[src/rtl/adder_pipe_if.sv]
// adder_pipe_if -- operand/result handshake bundle for adder_pipe.
//   Request side : in_valid, in_ready, a, b, cin, sub
//   Response side: out_valid, out_ready, sum, carry, ovf
//   master = producer of operands / consumer of results (the environment)
//   slave  = the adder pipeline itself
interface adder_pipe_if #(
  parameter int WIDTH = 16
);
  logic             in_valid;
  logic             in_ready;
  logic [WIDTH-1:0] a;
  logic [WIDTH-1:0] b;
  logic             cin;
  logic             sub;
  logic             out_valid;
  logic             out_ready;
  logic [WIDTH-1:0] sum;
  logic             carry;
  logic             ovf;

  modport master (
    output in_valid, a, b, cin, sub, out_ready,
    input  in_ready, out_valid, sum, carry, ovf
  );

  modport slave (
    input  in_valid, a, b, cin, sub, out_ready,
    output in_ready, out_valid, sum, carry, ovf
  );
endinterface

[src/rtl/adder_pipe.sv]
// adder_pipe -- carry-chained pipelined adder/subtractor.
//   WIDTH-bit operands are added CHUNK bits per stage (STAGES = WIDTH/CHUNK,
//   WIDTH must be a multiple of CHUNK). Latency is STAGES cycles, one result
//   per cycle, with a global stall: every register holds when the output is
//   valid and not taken.
// Ports:
//   clk   - clock, rising edge
//   rst_n - asynchronous active-low reset (clears valids and result outputs)
//   bus   - adder_pipe_if.slave: operands a/b/cin/sub with in_valid/in_ready,
//           results sum/carry/ovf with out_valid/out_ready
module adder_pipe #(
  parameter int WIDTH = 16,
  parameter int CHUNK = 4
) (
  input  logic        clk,
  input  logic        rst_n,
  adder_pipe_if.slave bus
);
  localparam int STAGES = WIDTH / CHUNK;

  logic advance;

  for (genvar k = 0; k < STAGES; k++) begin : g_stg
    // Operand bits not yet consumed when entering stage k; the low CHUNK of
    // them are this stage's slice, the rest ride along to later stages.
    localparam int RW = WIDTH - k * CHUNK;

    logic [RW-1:0]          a_in, b_in;
    logic                   c_in, v_in;
    logic [CHUNK:0]         add;
    logic [(k+1)*CHUNK-1:0] s_n, s_q;
    logic                   c_q, v_q;

    if (k == 0) begin : g_first
      // Subtract as A + ~B + (cin ^ sub): borrow-in becomes a missing +1.
      assign a_in = bus.a;
      assign b_in = bus.sub ? ~bus.b : bus.b;
      assign c_in = bus.cin ^ bus.sub;
      assign v_in = bus.in_valid;
      assign s_n  = add[CHUNK-1:0];
    end else begin : g_next
      assign a_in = g_stg[k-1].g_fwd.a_q;
      assign b_in = g_stg[k-1].g_fwd.b_q;
      assign c_in = g_stg[k-1].c_q;
      assign v_in = g_stg[k-1].v_q;
      assign s_n  = {add[CHUNK-1:0], g_stg[k-1].s_q};
    end

    assign add = {1'b0, a_in[CHUNK-1:0]} + {1'b0, b_in[CHUNK-1:0]}
               + {{CHUNK{1'b0}}, c_in};

    // Data only loads with a valid slot so bubbles leave the last result
    // visible at the output.
    always_ff @(posedge clk or negedge rst_n) begin
      if (!rst_n) begin
        v_q <= 1'b0;
        c_q <= 1'b0;
        s_q <= '0;
      end else if (advance) begin
        v_q <= v_in;
        if (v_in) begin
          c_q <= add[CHUNK];
          s_q <= s_n;
        end
      end
    end

    if (k < STAGES - 1) begin : g_fwd
      logic [RW-CHUNK-1:0] a_q, b_q;
      always_ff @(posedge clk or negedge rst_n) begin
        if (!rst_n) begin
          a_q <= '0;
          b_q <= '0;
        end else if (advance && v_in) begin
          a_q <= a_in[RW-1:CHUNK];
          b_q <= b_in[RW-1:CHUNK];
        end
      end
    end else begin : g_last
      // Carry into the MSB is recovered as sum ^ a ^ b' at that bit.
      logic ovf_q;
      always_ff @(posedge clk or negedge rst_n) begin
        if (!rst_n)
          ovf_q <= 1'b0;
        else if (advance && v_in)
          ovf_q <= add[CHUNK] ^ add[CHUNK-1] ^ a_in[CHUNK-1] ^ b_in[CHUNK-1];
      end
    end
  end

  assign advance       = bus.out_ready || !g_stg[STAGES-1].v_q;
  assign bus.in_ready  = advance;
  assign bus.out_valid = g_stg[STAGES-1].v_q;
  assign bus.sum       = g_stg[STAGES-1].s_q;
  assign bus.carry     = g_stg[STAGES-1].c_q;
  assign bus.ovf       = g_stg[STAGES-1].g_last.ovf_q;
endmodule

[src/flat_wrapper.sv]
// flat-port wrapper written by rule: the top's interface ports become plain ports
module adder_pipe_flat 
#(
  parameter int WIDTH = 16,
  parameter int CHUNK = 4
)
  (clk, rst_n, bus_in_valid, bus_a, bus_b, bus_cin, bus_sub, bus_out_ready, bus_in_ready, bus_out_valid, bus_sum, bus_carry, bus_ovf);
  adder_pipe_if #(.WIDTH(WIDTH)) bus_i ();
  input  logic clk;
  input  logic rst_n;
  input wire logic [$bits(bus_i.in_valid)-1:0] bus_in_valid;
  input wire logic [$bits(bus_i.a)-1:0] bus_a;
  input wire logic [$bits(bus_i.b)-1:0] bus_b;
  input wire logic [$bits(bus_i.cin)-1:0] bus_cin;
  input wire logic [$bits(bus_i.sub)-1:0] bus_sub;
  input wire logic [$bits(bus_i.out_ready)-1:0] bus_out_ready;
  output wire logic [$bits(bus_i.in_ready)-1:0] bus_in_ready;
  output wire logic [$bits(bus_i.out_valid)-1:0] bus_out_valid;
  output wire logic [$bits(bus_i.sum)-1:0] bus_sum;
  output wire logic [$bits(bus_i.carry)-1:0] bus_carry;
  output wire logic [$bits(bus_i.ovf)-1:0] bus_ovf;
  assign bus_i.in_valid = bus_in_valid;
  assign bus_i.a = bus_a;
  assign bus_i.b = bus_b;
  assign bus_i.cin = bus_cin;
  assign bus_i.sub = bus_sub;
  assign bus_i.out_ready = bus_out_ready;
  assign bus_in_ready = bus_i.in_ready;
  assign bus_out_valid = bus_i.out_valid;
  assign bus_sum = bus_i.sum;
  assign bus_carry = bus_i.carry;
  assign bus_ovf = bus_i.ovf;
  adder_pipe #(.WIDTH(WIDTH), .CHUNK(CHUNK)) u_core (.clk(clk), .rst_n(rst_n), .bus(bus_i));
endmodule
[config.mk]
export PLATFORM = asap7
export DESIGN_NAME = adder_pipe_flat
export DESIGN_NICKNAME = d
export VERILOG_FILES = /design/src/rtl/adder_pipe_if.sv /design/src/rtl/adder_pipe.sv /design/src/flat_wrapper.sv
export SDC_FILE = /design/constraint.sdc
export NUM_CORES = 1
export LEC_CHECK = 0
export ABC_AREA = 1
export BUFFER_PORTS_ARGS = -buffer_cell BUFx2_ASAP7_75t_R
export CORE_MARGIN = 1
export CORE_UTILIZATION = 53
export CORNER = BC
export CTS_CLUSTER_DIAMETER = 20
export DETAILED_ROUTE_END_ITERATION = 12
export PLACE_DENSITY = 0.83
export SLEW_MARGIN = 0
export SYNTH_ARGS = -nofsm -noshare
export SYNTH_HDL_FRONTEND = slang
export SYNTH_SLANG_ARGS = --single-unit
[constraint.sdc]
# times in ps, capacitances in fF
create_clock -name clk -period 270 [get_ports clk]
set_clock_uncertainty 20 [all_clocks]
set_input_delay 81 -clock clk [delete_from_list [all_inputs] [get_ports clk]]
set_output_delay 81 -clock clk [all_outputs]
set_load 1 [all_outputs]
## Word level (Yosys, flattened, before mapping)

Cells that the tools add are included.

| operators by class | value |
|---|---|
| add/sub/neg operators | 8 |
| mux-type cells | 1 |
| bitwise logic cells | 5 |
| reductions and logical operators | 10 |

Operators by type and width:

| cell | number |
|---|---|
| adder 4 x 4 -> 5 bit | 4 |
| adder 5 x 1 -> 5 bit | 4 |
| two-way mux 16 bit | 1 |
| inverter 16 bit | 1 |
| AND reduction 2 bit | 4 |
| logical AND 1 bit | 4 |
| XOR 1 bit | 4 |
| zero test 1 bit | 1 |
| logical OR 1 bit | 1 |

| word-level totals | value |
|---|---|
| register bits after elaboration | 97 |
| input bits | 38 |
| output and inout bits | 20 |
| word-level logic and storage cells | 43 |

## Logic depth before layout (Yosys ltp)

Gate-level depths: netlist (run 1).

| logic depth | value |
|---|---|
| word-level depth | 5 |
| gate-level depth with buffers | 10 |

## Least setup slack after synthesis (run 1)

No wires, ideal clock.

| timing | value |
|---|---|
| path kind | input to register |
| start | in bus_sub |
| end | reg u_core.g_stg[0].c_q |
| arrival | 269.4 ps |
| slack | -34.1 ps |
| cell stages on the path | 9 |
| path through | BUFx3 -> BUFx2 -> XNOR2x2 -> FAx1 -> MAJx2 -> OAI21x1 -> FAx1 -> AND3x1 -> AO21x1 |

| between the ends | value |
|---|---|
| longest elaborated chain between the ends | 3 |
| elaborated cells between the ends (all ways) | 4 |
| classes of those cells | 2 x add/sub; 1 x mux; 1 x bitwise |

Ends and longest elaborated chain:

| item | line | text |
|---|---|---|
| start, declared | flat_wrapper.sv:15 | `input wire logic [$bits(bus_i.sub)-1:0] bus_sub;` |
| two-way mux 16 bit | adder_pipe.sv:37 | `assign b_in = bus.sub ? ~bus.b : bus.b;` |
| adder 4 x 4 -> 5 bit | adder_pipe.sv:49 | `assign add = {1'b0, a_in[CHUNK-1:0]} + {1'b0, b_in[CHUNK-1:0]}` |
| adder 5 x 1 -> 5 bit * | adder_pipe.sv:50 | `+ {{CHUNK{1'b0}}, c_in};` |
| via u_core.g_stg[0].add[4] | adder_pipe.sv:30 | `logic [CHUNK:0] add;` |
| end signal, assigned | adder_pipe.sv:62 | `c_q <= add[CHUNK];` |
| end, declared | adder_pipe.sv:32 | `logic c_q, v_q;` |

Mark *: on every way through the listed nets, which the timed path passes. The rest lies on a longest branch.
A chain may end at the register's enable or synchronous reset.

## Worst setup path after layout (run 1)

| timing | value |
|---|---|
| start | reg u_core.g_stg[3].v_q (netlist: u_core.bus.out_valid) |
| end | out bus_in_ready |

| between the ends | value |
|---|---|
| longest elaborated chain between the ends | 2 |

Ends and longest elaborated chain:

| item | line | text |
|---|---|---|
| start, declared | adder_pipe.sv:32 |  |
| start signal, assigned | adder_pipe.sv:60 | `v_q <= v_in;` |
| zero test 1 bit | adder_pipe.sv:91 | `assign advance = bus.out_ready \|\| !g_stg[STAGES-1].v_q;` |
| logical OR 1 bit | adder_pipe.sv:91 |  |
| end, declared | flat_wrapper.sv:17 | `output wire logic [$bits(bus_i.in_ready)-1:0] bus_in_ready;` |

Every way passes these cells.

==> results, run 1 <==
- Walking the worst path, the cells encountered are NOR2x2 -> INVx3 -> BUFx2.
- The standard cell with the maximum stage delay on the critical path is DFFASRHQNx1.
- Summed over all nets, the half-perimeter wirelength after detailed placement is 783 um.
- In this run, synthesis produced a sequential element count of 97.
- From synthesis to final layout, the design area changed by 17.4%.
- Entering global routing, the biggest net connects 30 pins.
- The initial standard-cell utilization of the core is 54.5%.
- The mean post-synth cell area is 0.160 um2.
- TritonCTS built the clock tree.
- CTS saw 97 sinks.
- For this block, the via count after detailed routing is 3903.
- The clock share of power is 14.8%.
- The clock reaches the later pin of the worst-skew pair after 50 ps.
- Per report_power, the sequential group accounts for 41.8% of the total.
- The number of pins with negative max-slew slack in the final report is 0.
- The type of element launching the critical path is a register.
- The number of nets in the layout is 632.
- The sequential cell area fraction in the yosys report is 54.0%.
- The type of element capturing the critical path is an output pin.
- Row generation in the floorplan step produced 41 rows.
- Setup slack closes at 12.3 ps.
- The number of antenna diodes in the final layout is 0.
- Prior to clock tree synthesis, the placed netlist has a worst setup slack of 1.00 ps.
- Of the total power, the share spent switching nets is 37.0%.
- The die covers 178 um2.
- The detail route stage leaves a number of antenna-violating nets equal to 0.
- Max-cap violations in this run came to 0.
- In this run the count of I/O pins placed on the die edge is 58.
- Per report_power, the combinational group accounts for 43.4% of the total.
- The slew at the pin with the worst max-slew slack is 102 ps.
- On the final layout, the worst hold slack is 16.7 ps.
- Setup repair after global routing left no endpoint under its margin.
- The H-tree was split into 3 levels.
- The number of global-route vias before repair is 3817.
- The final count of negative-setup-slack endpoints is 0.
- In this run the worst hold path is classified as reg2reg.
- The tree is rooted in a BUFx4.
- The area share of the largest cell type after synthesis is 54.0%.
- The worst path uses 95.5% of the clock period.
- The initial detailed-routing violation count is 117.
- The gate count of the mapped netlist is 426.
- The global placer's final weighted congestion is 0.548.
- The placed instance count is 653.
- After clock tree synthesis, the flow added hold-fix buffers numbering 0.
- The timing-limited maximum frequency is 3880 MHz.
- The minimum period implied by the final worst setup slack is 258 ps.
- The dominant register cell in the synthesized netlist is DFFASRHQNx1.
- The average vias per placed instance is 5.83.
- The global-route congestion overflow total is 0.
- The leakage power summed over all cells is 34.6 nW.
- The floorplan step defined a core boundary enclosing 125 um2.
- The count of buffers added on input and output ports is 57.
- Buffers added to address setup during post-CTS repair amount to 0.
- After clock tree synthesis, the repair step resized 0 gates.
- For this design the ratio of total power to cell area is 29300 mW/mm2.
- Buffers inserted during clock tree synthesis total 9.
- The analysis attributes to net switching a power of 0.866 mW.
- The largest vdd supply drop is 12900 uV.
- The relative max-transition margin is 68.2%.
- The total iterations of the first detailed-routing run is 2.
- The first global-routing pass estimated 1750 um of wire.
- For the worst setup path, the data required time is 169 ps.
- The flow ran to the end, and the final reports show no timing, DRC or antenna violations.
- Of all cell types, the one taking the most synthesized area is DFFASRHQNx1.
- In the routed design, unresolved DRC markers number 0.
- The synthesized netlist occupies a cell area of 68.1 um2.
- For this block, the routed nets add up to 999 um of wire.
- The count of cells in the finished layout, fillers not included, comes to 669.
- The async set-reset flop share out of synthesis is 100%.
- The delay of the slowest cell on the worst path is 50 ps.
- Ranked by total cell area, the synthesized netlist is headed by DFFASRHQNx1, AO21x1, NOR2x1.
- For this run, the number of Yosys warnings is 1.
- The number of hold-slack violations in the final timing report is 0.
- The finished cells cover 79.9 um2.
- The die height is 13.3 um.
- Measured on the finished design, the core utilization comes to 64.0%.
- The critical path is of the reg2out type.
- No sink is reached through more buffers than the 2 on the longest clock path.
- The clock slew at the register clock pins of the worst setup and hold paths is 21 ps.
- For the worst setup path, the data arrival time is 157 ps.
- The number of different library cells used by synthesis comes to 28.
- The global-route usage over all layers is 7.48%.
- The internal power of the cells is 1.47 mW.
- The total placed instance area is 78.0 um2.
- The routed length per instance is 1.49 um.
- The floorplan step set the die width to 13.3 um.
- Of the cells placed in the final design, the portion with a size suffix greater than 1 is 23.7%.
- In this run the worst path has a maximum fanout of 6.
==> sequential cells by signal, summed over array words and instances, names as in the netlist <==
register and flops:
u_core.g_stg.s_q 24, u_core.g_stg.v_q 3, u_core.bus.out_valid 1, u_core.g_stg.c_q 3
u_core.bus.ovf 1, u_core.g_stg.g_fwd.b_q 24, u_core.g_stg.g_fwd.a_q 24, u_core.bus.carry 1
u_core.bus.sum 16
==> per-stage QoR <==
step / setup TNS (ps) / total power, mW
after global routing: 0 / 2.43
after floorplan: -2.66 / 1.90
after detailed placement: 0 / 2.02
final: 0 / 2.34
after CTS: 0 / 2.35
after global placement: 0 / 1.99
==> cells by family after synthesis <==
group	after synthesis	share of synthesized area [%]
compound gates	119	16.7
xor+xnor	24	5.65
fa+ha+maj	15	4.17
buf+inv	80	7.30
flops	97	54.0
other cells	1	0.0642
simple gates	90	12.1
==> routing by layer <==
| metal | track usage (%) | routed length [um] | vias to the layer above | part of all wire [%] |
|---|---|---|---|---|
| M1 | - | - | 1525 | - |
| M2 | 17.1 | 375 | 2147 | 38 |
| M3 | 14.7 | 489 | 201 | 49 |
| M4 | 3.07 | 103 | 30 | 10 |
| M5 | 2.27 | 30 | 0 | 3.0 |
| M6 | 0 | 0 | 0 | 0 |
| M7 | 0 | 0 | - | 0 |
==> placed cells by master, fill, tap and decap left out, drive strengths merged <==
cell type,instances
DFFASRHQN,97
TIEHI,97
AO21,92
BUF,80
NOR2,71
INV,65
XOR2,20
OAI21,20
FA,12
AND3,8
NAND2,8
XNOR2,4
OA21,4
MAJ,3
AOI22,3
AND2,2
OR2,1
==> final cells by class <==
| class | count | area, um2 |
|---|---|---|
| well taps | 82 | 2.39 |
| multi-input cells | 248 | 26.3 |
| fillers | 640 | 45.0 |
| clock inverters | 3 | 0.233 |
| tie cells | 97 | 4.24 |
| inverters | 62 | 2.92 |
| flip-flops and latches | 97 | 36.8 |
| clock buffers | 13 | 1.74 |
| repair buffers | 67 | 5.32 |
==> cells in the mapped netlist (3+ instances only) <==
master	number
AND3x1	8
AO21x1	80
AO21x2	12
AOI22x1	3
BUFx2	7
BUFx3	3
BUFx4f	4
DFFASRHQNx1	97
FAx1	12
INVx1	57
MAJx2	3
NAND2x1	7
NOR2x1	67
NOR2x2	4
OA21x2	4
OAI21x1	20
XNOR2x2	4
XOR2x2	20
==> worst max-delay path: cells and delay by family (launching register included) <==
family                 cells  cell delay (ps)
buffers and inverters      2               30
DFF                        1               50
and+or+nand+nor            1               25
==> final timing paths <==
path | from | endpoint | slack [ps] | cells past startpoint
worst max-delay path | u_core.bus.out_valid | bus_in_ready | 12 | 3
worst min-delay path | u_core.g_stg[0].s_q[2] | u_core.g_stg[1].s_q[2] | 17 | 1
worst max register to register | u_core.g_stg[2].c_q | u_core.bus.sum[15] | 30 | 8
worst min register to register | u_core.g_stg[0].s_q[2] | u_core.g_stg[1].s_q[2] | 17 | 1
max in group asynchronous | rst_n | u_core.g_stg[2].s_q[4] | 140 | 2
min in group asynchronous | rst_n | u_core.g_stg[1].g_fwd.a_q[5] | 23 | 1
==> power groups by stage <==
stage,clock network (mW),logic [mW],registers (mW)
floorplan,0,0.925,0.978
global placement,0,1.00,0.992
detailed placement,0,1.02,0.996
CTS,0.348,1.02,0.980
global route,0.364,1.07,0.992
finish,0.346,1.02,0.979
Note: power is estimated with default switching activity, not from simulation.
==> run 2, diff against run 1 <==
--- a/config.mk
+++ b/config.mk
@@ -6,7 +6,7 @@
 export NUM_CORES = 1
 export LEC_CHECK = 0
 export ABC_AREA = 1
-export BUFFER_PORTS_ARGS = -buffer_cell BUFx2_ASAP7_75t_R
+export BUFFER_PORTS_ARGS = -buffer_cell BUFx4_ASAP7_75t_R
 export CORE_MARGIN = 1
 export CORE_UTILIZATION = 53
 export CORNER = BC
==> run 2 against run 1 <==
- clock power down 14%
- combinational power increased by 4%
- largest power group unchanged
- global-route usage is 0.23 points lower
- sequential share of layout area shrank 0.73 points
- critical path type unchanged
- total power decreased by 0.41%
==> results, run 2 (synthesized netlist as in run 1, its figures left out) <==
- The run finished with clean final reports.
- The area growth from synthesis to layout is 19.2%.
- The relative max-transition margin is 74.8%.
- The overall via count from detail_route is 3896.
- The number of pins with negative max-slew slack in the final report is 0.
- Leaving out fill and tap cells, the most frequent cells in the layout are DFFASRHQNx1, TIEHIx1, AO21x1.
- The die height is 13.3 um.
- The part of the power in registers is 41.9%.
- The number of global-route vias before repair is 3657.
- In this run the power spent charging and discharging nets is 0.856 mW.
- The clock share of power is 12.7%.
- Hold timing on the final database bottoms out at a slack of 17.2 ps.
- The endpoint required time on the critical path is 169 ps.
- The startpoint identified for the worst hold timing path is u_core.g_stg[0].g_fwd.b_q[10].
- The pin count of the biggest net entering global routing is 40.
- The critical path arrival is 147 ps.
- The count of buffers added by post-CTS timing repair for setup is 0.
- For this design, the CTS-stage hold fixing added 0 buffers.
- The number of hold-slack violations in the final timing report was 0.
- In the final layout, the registers with the most flip-flops are u_core.g_stg.g_fwd.a_q: 24 flops, u_core.g_stg.g_fwd.b_q: 24 flops, u_core.g_stg.s_q: 24 flops.
- For this design the static power due to leakage is 35.9 nW.
- The number of cells on the worst reg-to-reg path is 8.
- The first detailed-routing pass took 3 iterations.
- Of all nets on the critical path, the largest fanout is 3.
- After floorplanning, the core was divided into 41 placement rows.
- The post-route clock period utilization is 91.7%.
- The switching part of the total power is 36.7%.
- The minimum period implied by the final worst setup slack is 248 ps.
- The terminating pin of the worst hold path is u_core.g_stg[1].g_fwd.b_q[6].
- The post-DP HPWL is 764 um.
- Clock-pin slew was measured on the worst setup and hold paths at 20 ps.
- Across every metal layer, demand over resource in global routing totals 7.25%.
- The floorplan step defined a die boundary enclosing 178 um2.
- The internal power of the cells is 1.47 mW.
- By startpoint and endpoint, the worst setup path is classified as reg2out.
- Dividing the detail-routed wire length by the instance count gives 1.44 um.
- At the pin with the least slew margin, the transition time is 80.7 ps.
- In this run, the number of DRC markers left after iteration 0 of detailed routing was 113.
- The endpoint identified for the worst register-to-register timing path is u_core.bus.sum[15].
- Measured along the x axis, the die boundary spans 13.3 um.
- Timing would allow up to 4040 MHz.
- The source of the worst register-to-register timing path is u_core.g_stg[2].c_q.
- At the later pin of the worst-skew pair, clock insertion delay measures 49 ps.
- Together, buffers and inverters on the worst path number 2.
- The largest vdd supply drop is 12600 uV.
- The I/O pin count is 58.
- In the final layout, the share of cells above drive strength 1 is 23.9%.
- Along the worst hold path, the cell count comes to 1.
- In the detailed route, the total length drawn on M3 is 465 um.
- STA classifies the critical path endpoint as an output pin.
- The highest metal layer used by the detailed router is M5.
- The H-tree level count is 3.
- At the end of routability-driven placement, the weighted congestion stood at 0.541.
- On the worst path, the slowest cell contributes a delay of 50 ps.
- The critical path goes through NOR2x2 -> INVx3 -> BUFx4.
- The combinational cell fraction of total power is 45.4%.
- The max-cap check violation count is 0.
- The number of antenna-violating nets in the routed design is 0.
- The global-route wire length before repair is 1690 um.
- The total overflow left after global routing is 0.
- Setup violations remaining at the end of the flow were counted as 0.
- The placed instance count is 655.
- Summed over all layers, the routed wires come to 968 um.
- The antenna diode instance count is 0.
- The type of element launching the critical path is a register.
- The placeable core area is 125 um2.
- The maximum root-to-sink buffer count is 2.
- TritonCTS created 9 clock buffers.
- Summed over all nets, wire length on M4 after detailed routing comes to 86 um.
- The type of the tightest min-delay check is reg2reg.
- For flop-to-flop paths, the worst setup slack is 32 ps.
- The number of nets in the layout is 634.
- During placement, the flow inserted port buffers numbering 57.
- The clock tree root buffer cell is BUFx4.
- After detailed routing, the wire length on M2 is 380 um.
- Among cell families on the critical path, the largest total delay comes from flip-flops.
- On the critical path, the stage with the largest delay is an instance of DFFASRHQNx1.
- Setup repair after global routing left no endpoint under its margin.
- After detailed routing, the number of remaining DRC violations is 0.
- The average vias per placed instance is 5.81.
- For this configuration, the core starts out at a cell density of 54.5%.
- For this design, the sink count on the clock tree is 97.
- The final cell count without fillers is 671.
- In this run the power density over the cells is 28700 mW/mm2.
- The number of gates given a new drive strength after cts is 0.
- The TritonCTS clock tree is done.
run 2: cell count changes in the layout (fill, tap and decap cells not counted), sizes merged:
cell / change
BUF: +3
INV: -1
run 2: worst max path at each step:
stage / from / endpoint / slack [ps] / cells past startpoint
after floorplan: bus_sub / u_core.g_stg[0].c_q / -3 / 9
after global placement: bus_sub / u_core.g_stg[0].c_q / 6 / 8
after detailed placement: bus_sub / u_core.g_stg[0].c_q / 0.2 / 8
after CTS: u_core.bus.out_valid / bus_in_ready / 20 / 3
after global routing: u_core.bus.out_valid / bus_in_ready / 15 / 3
final: u_core.bus.out_valid / bus_in_ready / 22 / 3
run 2: area by class of cell:
class	instances	area, um2
Tap cell	82	2.39
Multi-Input combinational cell	248	26.3
Fill cell	631	43.7
Timing Repair Buffer	69	6.98
Inverter	62	2.92
Clock inverter	2	0.146
Clock buffer	14	1.44
Tie cell	97	4.24
Sequential cell	97	36.8
run 2: per-layer routing:
layer	GRT usage [%]	vias up
M1	-	1529
M2	17.1	2116
M3	13.8	222
M4	2.35	29
M5	2.81	0
M6	0	0
M7	0	-
run 2: per-stage QoR:
stage | instance area [um2] | utilization [%] | setup TNS, ps | setup slack, ps | power [mW]
6_report | 81.2 | 65.0 | 0 | 22.4 | 2.33
5_1_grt | 81.2 | 65.0 | 0 | 15.3 | 2.42
4_1_cts | 81.2 | 65.0 | 0 | 20.5 | 2.34
3_5_place_dp | 79.6 | 63.7 | 0 | 0.158 | 2.06
3_3_place_gp | 79.6 | 63.7 | 0 | 5.78 | 2.03
2_1_floorplan | 72.7 | - | -2.66 | -2.66 | 1.90
run 2: power groups by stage:
| stage | logic [mW] | registers (mW) | clock network [mW] |
|---|---|---|---|
| 6_report | 1.06 | 0.976 | 0.297 |
| 5_1_grt | 1.11 | 0.989 | 0.315 |
| 3_5_place_dp | 1.06 | 0.994 | 0 |
| 4_1_cts | 1.07 | 0.978 | 0.301 |
| 2_1_floorplan | 0.925 | 0.978 | 0 |
| 3_3_place_gp | 1.04 | 0.991 | 0 |
==> run 3, diff against run 2 <==
--- a/config.mk
+++ b/config.mk
@@ -5,7 +5,6 @@
 export SDC_FILE = /design/constraint.sdc
 export NUM_CORES = 1
 export LEC_CHECK = 0
-export ABC_AREA = 1
 export BUFFER_PORTS_ARGS = -buffer_cell BUFx4_ASAP7_75t_R
 export CORE_MARGIN = 1
 export CORE_UTILIZATION = 53
@@ -13,6 +12,7 @@
 export CTS_CLUSTER_DIAMETER = 20
 export DETAILED_ROUTE_END_ITERATION = 12
 export PLACE_DENSITY = 0.83
+export RECOVER_POWER = 25
 export SLEW_MARGIN = 0
 export SYNTH_ARGS = -nofsm -noshare
 export SYNTH_HDL_FRONTEND = slang
==> run 3 against run 2 <==
- sequential cell count stayed put
- sequential share of layout area decreased by 0.66 points
- first-iteration DRC count rose by 3.5%
- synthesized area is 0.90% higher
- routed wire length decreased by 0.93%
- via count is 1.5% lower
==> results, run 3 <==
- The H-tree level count is 3.
- In the global route stage, M3 resource usage came out at 14.6%.
- The worst hold slack is 18.9 ps.
- The timing-limited maximum frequency is 3890 MHz.
- For this run, the number of Yosys warnings is 1.
- The first TritonRoute pass finished after 4 iterations.
- Global routing used 16.5% of the available M2 tracks.
- The max-cap check violation count is 0.
- The overall via count from detail_route is 3839.
- The start point of the worst min-delay path is u_core.g_stg[1].g_fwd.a_q[7].
- The total power is 2.49 mW.
- After detailed routing, the number of remaining DRC violations is 0.
- The global placer's final weighted congestion is 0.509.
- The number of pins with negative max-slew slack in the final report is 0.
- Data on the critical path arrives at its endpoint at 272 ps.
- The number of nets in the layout is 625.
- For this run, asynchronously set or reset flops after synthesis account for 100%.
- The worst-case IR drop observed on VDD is 8220 uV.
- At the pin with the least slew margin, the transition time is 175 ps.
- The clock slew at the register clock pins of the worst setup and hold paths is 19 ps.
- The global-route layer with the greatest usage is M2.
- In this run the tool buffered the top-level ports with 57 buffer cells.
- The placement row count is 41.
- The run finished with clean final reports.
- The sequential cell area fraction in the yosys report is 53.5%.
- Buffers inserted to repair hold after CTS numbered 0.
- The number of hold-slack violations in the final timing report is 0.
- The final layout contains routed wiring with a total length of 959 um.
- The top cell family by delay on the critical path is adder cells.
- The count of cells in the finished layout, fillers not included, comes to 661.
- The standard cell with the maximum stage delay on the critical path is DFFASRHQNx1.
- Dividing the detail-routed wire length by the instance count gives 1.45 um.
- The count of buffers added by post-CTS timing repair for setup is 0.
- Of the total synthesized cell area, the portion taken by full adders, half adders and majority gates is 4.71%.
- By area, the combinational part of the netlist is dominated by compound AO/OA/AOI/OAI gates.
- The worst register-to-register path has a setup slack of 13 ps.
- Setup repair after global routing left no endpoint under its margin.
- Clock latency on the worst-skew pair, taken at its later pin, is 49 ps.
- Among all flip-flop cells after synthesis, the most frequent one is DFFASRHQNx1.
- The clock net in this run drives a total of 97 sinks.
- The type of the worst setup path is reg2reg.
- After layout, the worst path uses 95.2% of the clock period.
- The post-route netlist has 35.6% of its cells at a drive strength greater than 1.
- For this design the ratio of total power to cell area is 30200 mW/mm2.
- The largest fanout of any net on the critical path is 2.
- The delay of the slowest cell on the worst path is 41 ps.
- The largest total area in the synthesized netlist belongs to DFFASRHQNx1.
- The type of the tightest min-delay check is reg2reg.
- The floorplan step set the die height to 13.4 um.
- The floorplan step set the die width to 13.4 um.
- The placeable core area is 126 um2.
- The type of element capturing the critical path is a register.
- After Yosys synthesis, XOR and XNOR cells account for 6.07% of the synthesized area.
- Once detail routing completed, the nets flagged for antenna violations numbered 0.
- Setup violations remaining at the end of the flow were counted as 0.
- The largest registers in the layout are u_core.g_stg.g_fwd.a_q: 24 flops, u_core.g_stg.g_fwd.b_q: 24 flops, u_core.g_stg.s_q: 24 flops.
- Summing the areas of all and, or, nand and nor instances in the mapped netlist gives 14.2% of the synthesized area.
- The gate count of the mapped netlist is 419.
- The pre-CTS setup slack is -2.48 ps.
- The area growth from synthesis to layout is 19.9%.
- The die covers 179 um2.
- Counting instances in the post-synthesis netlist gives the leading cell types as DFFASRHQNx1, INVx1, NAND2x1.
- Summed over all cells, the static leakage comes to 42.3 nW.
- 58 I/O pins were placed.
- The relative max-transition margin is 45.3%.
- Setup slack on the critical path of the routed design comes to 13.0 ps.
- The post-DP HPWL is 779 um.
- The unique cell type count in the Yosys netlist is 27.
- Sorting the synthesized cells by area gives the leading types as DFFASRHQNx1, OA21x2, NAND2x1.
- The mean post-synth cell area is 0.164 um2.
- Clock tree synthesis inserted a total of 9 buffers.
- The worst path buffer plus inverter count is 3.
- The library cells used most frequently in the layout, excluding fill and tap cells, are DFFASRHQNx1, TIEHIx1, BUFx4.
- Global routing consumed, over all layers together, 7.27% of the routing resources.
- The number of global-route vias before repair was 3880.
- The flip-flop and latch count after synthesis is 97.
- STA classifies the critical path startpoint as a register.
- In this run the critical register-to-register path is launched from u_core.g_stg[2].g_fwd.a_q[0].
- The first global-routing pass estimated 1710 um of wire.
- TritonCTS built the clock tree.
- The area share of the largest cell type after synthesis is 53.5%.
- The initial standard-cell utilization of the core is 54.7%.
- In the routed layout, each cell is associated on average with a via count of 5.81.
- The antenna diode instance count is 0.
- The global routing usage on M4 is 2.43%.
- Subtracting the final worst setup slack from the clock period gives 257 ps.
- The initial detailed-routing violation count is 117.
- The endpoint required time on the critical path is 285 ps.
- The placed instance count is 646.
- In this run the worst setup path begins at u_core.g_stg[2].g_fwd.a_q[0].
- The global-route congestion overflow total is 0.
- The netlist area before placement is 68.7 um2.
- The maximum root-to-sink buffer count is 2.
- The most common cell in the synthesized netlist is DFFASRHQNx1.
- Entering global routing, the biggest net connects 51 pins.
- Once the clock tree was built, the resizer swapped 0 gates to a different size.
- Counting the fill cells in the layout gives 639.
- The critical path goes through INVx1 -> FAx1 -> INVx1 -> FAx1 -> INVx1 -> FAx1 -> XNOR2x2 -> XNOR2x2 -> NAND2x1 -> OA21x2.
- Summing the areas of all compound-gate instances in the mapped netlist gives 15.5% of the synthesized area.
- The clock tree root buffer cell is BUFx4.
## run 3: stage by stage
step	setup TNS, ps	utilization [%]	instance area, um2
floorplan	-7.09	-	73.3
global placement	0	64.0	80.4
detailed placement	-2.89	64.0	80.4
CTS	0	65.7	82.5
global route	0	65.7	82.4
finish	0	65.7	82.4
## run 3: cells by family (layout without fill, tap and decap cells)
family	count (synthesis)	after routing
AOI/OAI and AO/OA	101	101
other	1	97
and+or+nand+nor	110	110
DFF	97	97
buffers and inverters	66	130
xor gates and xnor gates	26	26
adders and majority gates	18	18
## run 3: cell type report
cell class / instances / area [um2] / share of cell area, %
well taps: 82 / 2.39 / 2.90
tie cells: 97 / 4.24 / 5.15
multi-input cells: 255 / 27.8 / 33.8
clock buffers: 15 / 2.14 / 2.60
repair buffers: 69 / 7.00 / 8.49
inverters: 46 / 2.06 / 2.49
flip-flops and latches: 97 / 36.8 / 44.6
## run 3: path summary, 6_finish.rpt
check,endpoint,cells after the start
setup / recovery,u_core.bus.sum[15],10
hold / removal,u_core.g_stg[1].g_fwd.a_q[7],1
setup reg to reg,u_core.bus.sum[15],10
hold reg to reg,u_core.g_stg[1].g_fwd.a_q[7],1
max in group asynchronous,u_core.bus.sum[1],2
min in group asynchronous,u_core.g_stg[1].g_fwd.b_q[4],1
## run 3: power breakdown
group / internal (mW) / switching, mW / leakage [nW]
registers: 0.879 / 0.167 / 11.8
clock network: 0.204 / 0.166 / 1.83
logic: 0.579 / 0.491 / 28.7
total: 1.66 / 0.824 / 42.3
## run 3: per-layer routing
metal	wire length (um)	vias to the layer above
M7	0	-
M6	0	0
M5	30	0
M4	93	31
M3	480	210
M2	354	2094
M1	-	1504
